## src/rtl/cpu_sequencer.sv

```systemverilog
// Multi-cycle instruction sequencer for the 9-bit CPU: owns PC/IR, steps
// FETCH/EXEC/MEM/WB, qualifies decoder strobes and counts retired instructions.
//
// state   | meaning
// --------+----------------------------------------------------------
// S_IDLE  | out of reset, waiting for start
// S_FETCH | latch instruction from ROM, detect HALT
// S_EXEC  | decoder/ALU work on ir, route memory ops to S_MEM
// S_MEM   | data-memory request outstanding, timeout timer running
// S_WB    | register write strobe, PC update, retire count
// S_DONE  | halted normally, waiting for start
// S_FAULT | memory timeout, pc/ir hold faulting instruction
module cpu_sequencer #(
    parameter int PC_W        = 10,
    parameter int IW          = 9,
    parameter int MEM_TIMEOUT = 16,
    parameter int CNT_W       = 16
) (
    input  logic             clk,
    input  logic             rst_n,
    input  logic             start,
    input  logic [PC_W-1:0]  start_addr,
    input  logic [IW-1:0]    instr,
    input  logic             reg_write,
    input  logic             branch,
    input  logic             mem_write,
    input  logic             mem_to_reg,
    input  logic             taken,
    input  logic [PC_W-1:0]  target,
    input  logic             mem_ack,
    output logic [PC_W-1:0]  pc,
    output logic [IW-1:0]    ir,
    output logic             reg_wr_en,
    output logic             mem_req,
    output logic             mem_we,
    output logic             busy,
    output logic             done,
    output logic             fault,
    output logic [CNT_W-1:0] retire_cnt
);

    localparam int WAIT_W = (MEM_TIMEOUT > 1) ? $clog2(MEM_TIMEOUT) : 1;
    localparam logic [IW-1:0]     HALT_OP   = '1;
    localparam logic [WAIT_W-1:0] WAIT_LOAD = WAIT_W'(MEM_TIMEOUT - 1);

    typedef enum logic [2:0] {
        S_IDLE,
        S_FETCH,
        S_EXEC,
        S_MEM,
        S_WB,
        S_DONE,
        S_FAULT
    } state_t;

    state_t state_q, state_d;

    logic [PC_W-1:0]   pc_q;
    logic [IW-1:0]     ir_q;
    logic [CNT_W-1:0]  retire_q;
    logic [WAIT_W-1:0] wait_q;
    logic              wait_tc;

    // Down-counter reaching zero marks the last MEM cycle allowed without an ack.
    assign wait_tc = (wait_q == '0);

    always_ff @(posedge clk or negedge rst_n) begin
        if (!rst_n) begin
            state_q <= S_IDLE;
        end else begin
            state_q <= state_d;
        end
    end

    always_comb begin
        state_d   = state_q;
        reg_wr_en = 1'b0;
        mem_req   = 1'b0;
        mem_we    = 1'b0;
        busy      = 1'b0;
        done      = 1'b0;
        fault     = 1'b0;
        case (state_q)
            S_IDLE: begin
                if (start) state_d = S_FETCH;
            end
            S_FETCH: begin
                busy    = 1'b1;
                state_d = (instr == HALT_OP) ? S_DONE : S_EXEC;
            end
            S_EXEC: begin
                busy    = 1'b1;
                state_d = (mem_write || mem_to_reg) ? S_MEM : S_WB;
            end
            S_MEM: begin
                busy    = 1'b1;
                mem_req = 1'b1;
                mem_we  = mem_write;
                if (mem_ack) begin
                    state_d = S_WB;
                end else if (wait_tc) begin
                    state_d = S_FAULT;
                end
            end
            S_WB: begin
                busy      = 1'b1;
                reg_wr_en = reg_write & ~branch & ~mem_write;
                state_d   = S_FETCH;
            end
            S_DONE: begin
                done = 1'b1;
                if (start) state_d = S_FETCH;
            end
            S_FAULT: begin
                done  = 1'b1;
                fault = 1'b1;
                if (start) state_d = S_FETCH;
            end
            default: begin
                state_d = S_IDLE;
            end
        endcase
    end

    always_ff @(posedge clk or negedge rst_n) begin
        if (!rst_n) begin
            pc_q     <= '0;
            ir_q     <= '0;
            retire_q <= '0;
            wait_q   <= '0;
        end else begin
            case (state_q)
                S_IDLE, S_DONE, S_FAULT: begin
                    if (start) begin
                        pc_q     <= start_addr;
                        retire_q <= '0;
                    end
                end
                S_FETCH: begin
                    ir_q <= instr;
                end
                S_EXEC: begin
                    wait_q <= WAIT_LOAD;
                end
                S_MEM: begin
                    if (!mem_ack && !wait_tc) wait_q <= wait_q - WAIT_W'(1);
                end
                S_WB: begin
                    pc_q <= (branch && taken) ? target : pc_q + PC_W'(1);
                    if (retire_q != '1) retire_q <= retire_q + CNT_W'(1);
                end
                default: begin
                end
            endcase
        end
    end

    assign pc         = pc_q;
    assign ir         = ir_q;
    assign retire_cnt = retire_q;

endmodule
```

## config.mk

```make
export PLATFORM = asap7
export DESIGN_NAME = cpu_sequencer
export DESIGN_NICKNAME = d
export VERILOG_FILES = /design/src/rtl/cpu_sequencer.sv
export SDC_FILE = /design/constraint.sdc
export NUM_CORES = 1
export LEC_CHECK = 0
export BUFFER_PORTS_ARGS = -buffer_cell BUFx2_ASAP7_75t_R
export CORE_ASPECT_RATIO = 0.9
export CORE_MARGIN = 2
export CORE_UTILIZATION = 54
export CORNER = TC
export DETAILED_ROUTE_END_ITERATION = 16
export PLACE_DENSITY = 0.91
export REMOVE_ABC_BUFFERS = 1
export SKIP_LAST_GASP = 1
export SLEW_MARGIN = 25
export SYNTH_ARGS = -nofsm -noshare
export SYNTH_HDL_FRONTEND = slang
export SYNTH_SLANG_ARGS = --single-unit
```

## constraint.sdc

```tcl
# times in ps, capacitances in fF
create_clock -name clk -period 350 [get_ports clk]
set_clock_uncertainty 10 [all_clocks]
set_input_delay 17.5 -clock clk [delete_from_list [all_inputs] [get_ports clk]]
set_output_delay 17.5 -clock clk [all_outputs]
set_load 0.5 [all_outputs]
```

After elaboration in Yosys (flattened, before gate mapping)

Index checks and enable logic that the tools add are counted.

Add/subtract/negate cells: 3
Equality and inequality tests: 12
Multiplexer cells: 20
Bitwise logic cells: 4
Reduce and logical (&&, ||, !) cells: 16

Operator list:

| kind                    | count |
|---|---|
| $mux W16                | 2 |
| $pmux W16 S2            | 1 |
| $mux W10                | 2 |
| $pmux W10 S2            | 1 |
| $add A16 B1 Y16 const B | 1 |
| $ne A16 B16 Y1 const B  | 1 |
| $mux W3                 | 5 |
| $pmux W3 S5             | 1 |
| $add A10 B1 Y10 const B | 1 |
| $eq A3 B3 Y1 const B    | 3 |
| $eq A9 B9 Y1 const B    | 1 |
| $pmux W4 S2             | 1 |
| $eq A3 B2 Y1 const B    | 2 |
| $mux W1                 | 6 |
| $reduce_and A2 Y1       | 3 |
| $logic_not A4 Y1        | 1 |
| $mux W4                 | 1 |
| $ne A2 B2 Y1 const B    | 2 |
| $reduce_bool A2 Y1      | 2 |
| $reduce_or A4 Y1        | 1 |
| $sub A4 B1 Y4 const B   | 1 |
| $eq A3 B1 Y1 const B    | 1 |
| $logic_not A3 Y1        | 1 |
| $ne A3 B3 Y1 const B    | 1 |
| 9 further kinds         | 13 |

Register bits after elaboration: 42
Input bits: 38
Output and inout port bits: 41
Word-level logic and storage cells: 60

Depth between registers and ports, before layout

Depth after elaboration: 5
Mapped depth: 7
Gate-level depth less buffers: 5

Worst setup path after synthesis

No wires, ideal clock.

Path type: register to register
From: register pc_q[0], in the netlist pc[0]
To: register pc_q[9], in the netlist pc[9]
Setup time: 8.5 ps
Arrival time: 260.5 ps
Setup slack: 71.0 ps
Cell stages (with the launch flop): 7
Path buffers: 1
Clock period less this slack: 279.0 ps
Cell sequence: DFFASRHQNx1 OR4x1 BUFx6f OR3x1 XNOR2x1 OR3x1 OA211x2

Longest elaborated chain between the ends: 3

Ends and longest elaborated chain:

| what                   | line | source |
|---|---|---|
| start, declared        | 58   | `logic [PC_W-1:0] pc_q;` |
| start signal, assigned | 135  | `pc_q <= start_addr;` |
| start signal, assigned | 149  | `pc_q <= (branch && taken) ? target : pc_q + PC_W'(1);` |
| $add A10 B1 Y10        | 149  |  |
| $mux W10               | 149  |  |
| $pmux W10 S2           | 132  | `case (state_q)` |

No other way between the ends.
A chain may end at the register's enable or synchronous reset.

Final worst setup path

From: register state_q[2]
To: output mem_we

Longest elaborated chain between the ends: 2

Ends and longest elaborated chain:

| what                   | line | source |
|---|---|---|
| start, declared        | 56   | `state_t state_q, state_d;` |
| start signal, assigned | 71   | `state_q <= state_d;` |
| $eq A3 B2 Y1           | 83   | `case (state_q)` |
| $mux W1                | 83   |  |
| end, declared          | 35   | `output logic mem_we,` |

No other way between the ends.

==> reports/summary.txt <==
syn avg cell area = 0.132 sq um
failing checks = hold timing
FF+latch count, synth = 42
die area = 158 sq um
Tot GR Track Use = 7.57%
CTS Hold Bufs = 40
share of cells above drive strength 1 = 40.1%
number of buffers added on ports = 78
crit-path cells = BUFx3, INVx1, OR3x1, INVx1, AND2x2, BUFx2
Fin. Hold Viols = 9
NetSw = 0.304 mW
std cell rows = 29
RSZ-0062 raised after global routing = no
reg-to-reg endpoint = pc[3]
TNS Setup = 0 ps
Fin Hold WS = -5.20 ps
CP peak stage delay = 68 ps
Setup crit end kind = output port
Die Span X = 13.0 um
area of the multi-input gates = 20.9 sq um
simple-gate portion of the synthesized area = 24.4%
Post CTS Setup Buffer Count = 0
Syn. warnings = 1
antenna diode count = 0
R2R Setup Slk = 29 ps
f_max = 3.00 GHz
Starting Density = 56.6%
Placed Instance Area = 48.7 sq um
Max-Cap Viols = 0
Sequential Power Share = 30.9%
top-count cell post-synth = INVx1
Reg2Reg Launch Point = state_q[0]
Peak VDD IR = 4.79 mV
vias per cell = 6.70
Net Sw Frac = 39.9%
TritonCTS clock tree = done
synthesized area = 39.7 sq um
Lkg Pwr = 38.4 nW
logic gate share of total power = 58.2%
TritonCTS Sinks = 42
dominant cells by area after synthesis = DFFASRHQNx1 40%, AO21x1 8.4%, OR3x1 5.9%, INVx1 5.0%, AND3x1 3.5%
top_reg_cell synth = DFFASRHQNx1
vias in the first global route = 3268
crit path kind = reg -> out
PnR worst setup slack = 16.7 ps
area share of the largest cell type after synthesis = 40.1%
worst-skew pair later-pin latency = 54 ps
CTS Buffer Depth = 2
via count = 3510
XOR/XNOR Fraction of Synth Area = 2.90%
Worst slew margin = 41.0%
routability cong. = 0.599
final WL = 996 um
I/O Pins = 79
CTS Buf Count = 5
Initial DRT Pass Iterations = 4
Final Power = 0.761 mW
worst reg2reg path depth = 7
fin nets = 503
cell taking the most area after synthesis = DFFASRHQNx1
fin area = 52.5 sq um
post-synthesis compound-gate area fraction = 25.3%
CTS Root Cell = BUFx2
Post-Synthesis Cells = 300
detailed placement HPWL = 745 um
largest net degree at the start of global routing = 43
Tightest Hold Check Type = in -> async
outcome = finished with violations
Sequential cell area = 15.9 sq um
Required @ worst endpoint = 323 ps
Core Box Area = 70.2 sq um
die height = 12.1 um
Final period util = 95.2%
DRC viols = 0
min cycle time layout = 333 ps
H-tree level count = 2
Pwr Density = 14500 nW/um^2
commonest cells in the netlist = 45 x INVx1, 42 x DFFASRHQNx1, 38 x AO21x1
initial drt markers = 136
ANT nets after route = 0
post-synthesis sequential area ratio = 40.1%
P&R area growth vs syn = 32.2%
CP startpoint kind = flip-flop
crit path max fanout = 13
post-synthesis async set-or-reset flop share = 100%
Layout fillers = 362
Reg clk slew, reported paths = 38 ps
final setup fails = 0
worst-margin pin slew = 189 ps
global-route wire length before repair = 1600 um
critical path arrival = 306 ps
Wirelength per Cell = 1.90 um
Crit path top cell by count = INVx1
main combinational cell family by area after synthesis = compound AO/OA/AOI/OAI gates
Clock power frac = 11.0%
Crit-path slowest cell = DFFASRHQNx1
pre-CTS WS = 46.8 ps
CP Launch Point = state_q[2]
Netlist cell types = 34
grt total ovfl = 0
Pint = 0.457 mW
Resized cells post-CTS = 0
Final Max Slew Viols = 0
post-synthesis adder-cell area fraction = 0%
==> flip-flops by register name, indices dropped and copies added, names as in the netlist <==
name	flops
pc	10
ir	9
wait_q	4
state_q	3
retire_cnt	16
==> worst max-delay path: cells and delay by family (launching register included) <==
kind / cells / cell delay, ps
buffers and inverters: 4 / 108
DFF: 1 / 68
and+or+nand+nor: 2 / 74
==> power by group through the flow <==
stage,clock network (mW),registers (mW),logic [mW]
2_1_floorplan,0,0.244,0.298
3_3_place_gp,0,0.237,0.413
3_5_place_dp,0,0.238,0.417
4_1_cts,0.0845,0.234,0.440
5_1_grt,0.0893,0.237,0.464
6_report,0.0836,0.235,0.443
==> metal layers <==
layer  routed length, um  global-route usage, %  vias up
M6                     0                      0        0
M5                    50                   2.34        0
M7                     0                      0        -
M2                   336                   17.2     1847
M4                   135                   2.52       52
M3                   474                   14.9      274
M1                     -                      -     1337
==> final cells by class <==
| cell class | instances | area share, % |
|---|---|---|
| Sequential cell | 42 | 30.3 |
| Multi-Input combinational cell | 202 | 39.8 |
| Tie cell | 42 | 3.50 |
| Inverter | 46 | 3.86 |
| Clock buffer | 8 | 1.55 |
| Timing Repair Buffer | 126 | 17.8 |
| Tap cell | 58 | 3.22 |
==> kinds of logic after synthesis <==
logic type	after synthesis
xor gates and xnor gates	7
and+or+nand+nor	105
DFF	42
AOI/OAI and AO/OA	90
other	1
buffers and inverters	55
==> layout by cell type (no fill, tap or decap), drive strengths merged <==
master	synthesis	final
AO211	2	2
OAI21	8	8
OR3	27	27
AND3	17	17
NOR2	12	12
TIEHI	1	42
OR4	11	11
OA211	8	8
AO21	39	39
OA21	11	11
XOR2	1	1
AOI21	12	12
OR5	1	1
AND2	11	11
DFFASRHQN	42	42
AO31	1	1
INV	46	46
OA222	3	3
NAND2	9	9
AND4	8	8
OR2	6	6
OA22	1	1
BUF	9	134
XNOR2	6	6
AND5	3	3
AOI211	5	5
==> worst max-delay path by stage <==
stage | end | slack, ps | depth (start not counted)
2_1_floorplan | retire_cnt[4] | 34 | 5
3_3_place_gp | wait_q[2] | 56 | 6
3_5_place_dp | wait_q[2] | 47 | 6
4_1_cts | reg_wr_en | 20 | 6
5_1_grt | mem_we | 3 | 6
6_report | mem_we | 17 | 6
==> through the flow <==
step	util (%)	cells
floorplan	-	332
global placement	69.3	474
detailed placement	69.3	474
CTS	74.7	522
global route	74.9	524
finish	74.9	524
No activity file was read; power rests on OpenSTA's default activity.
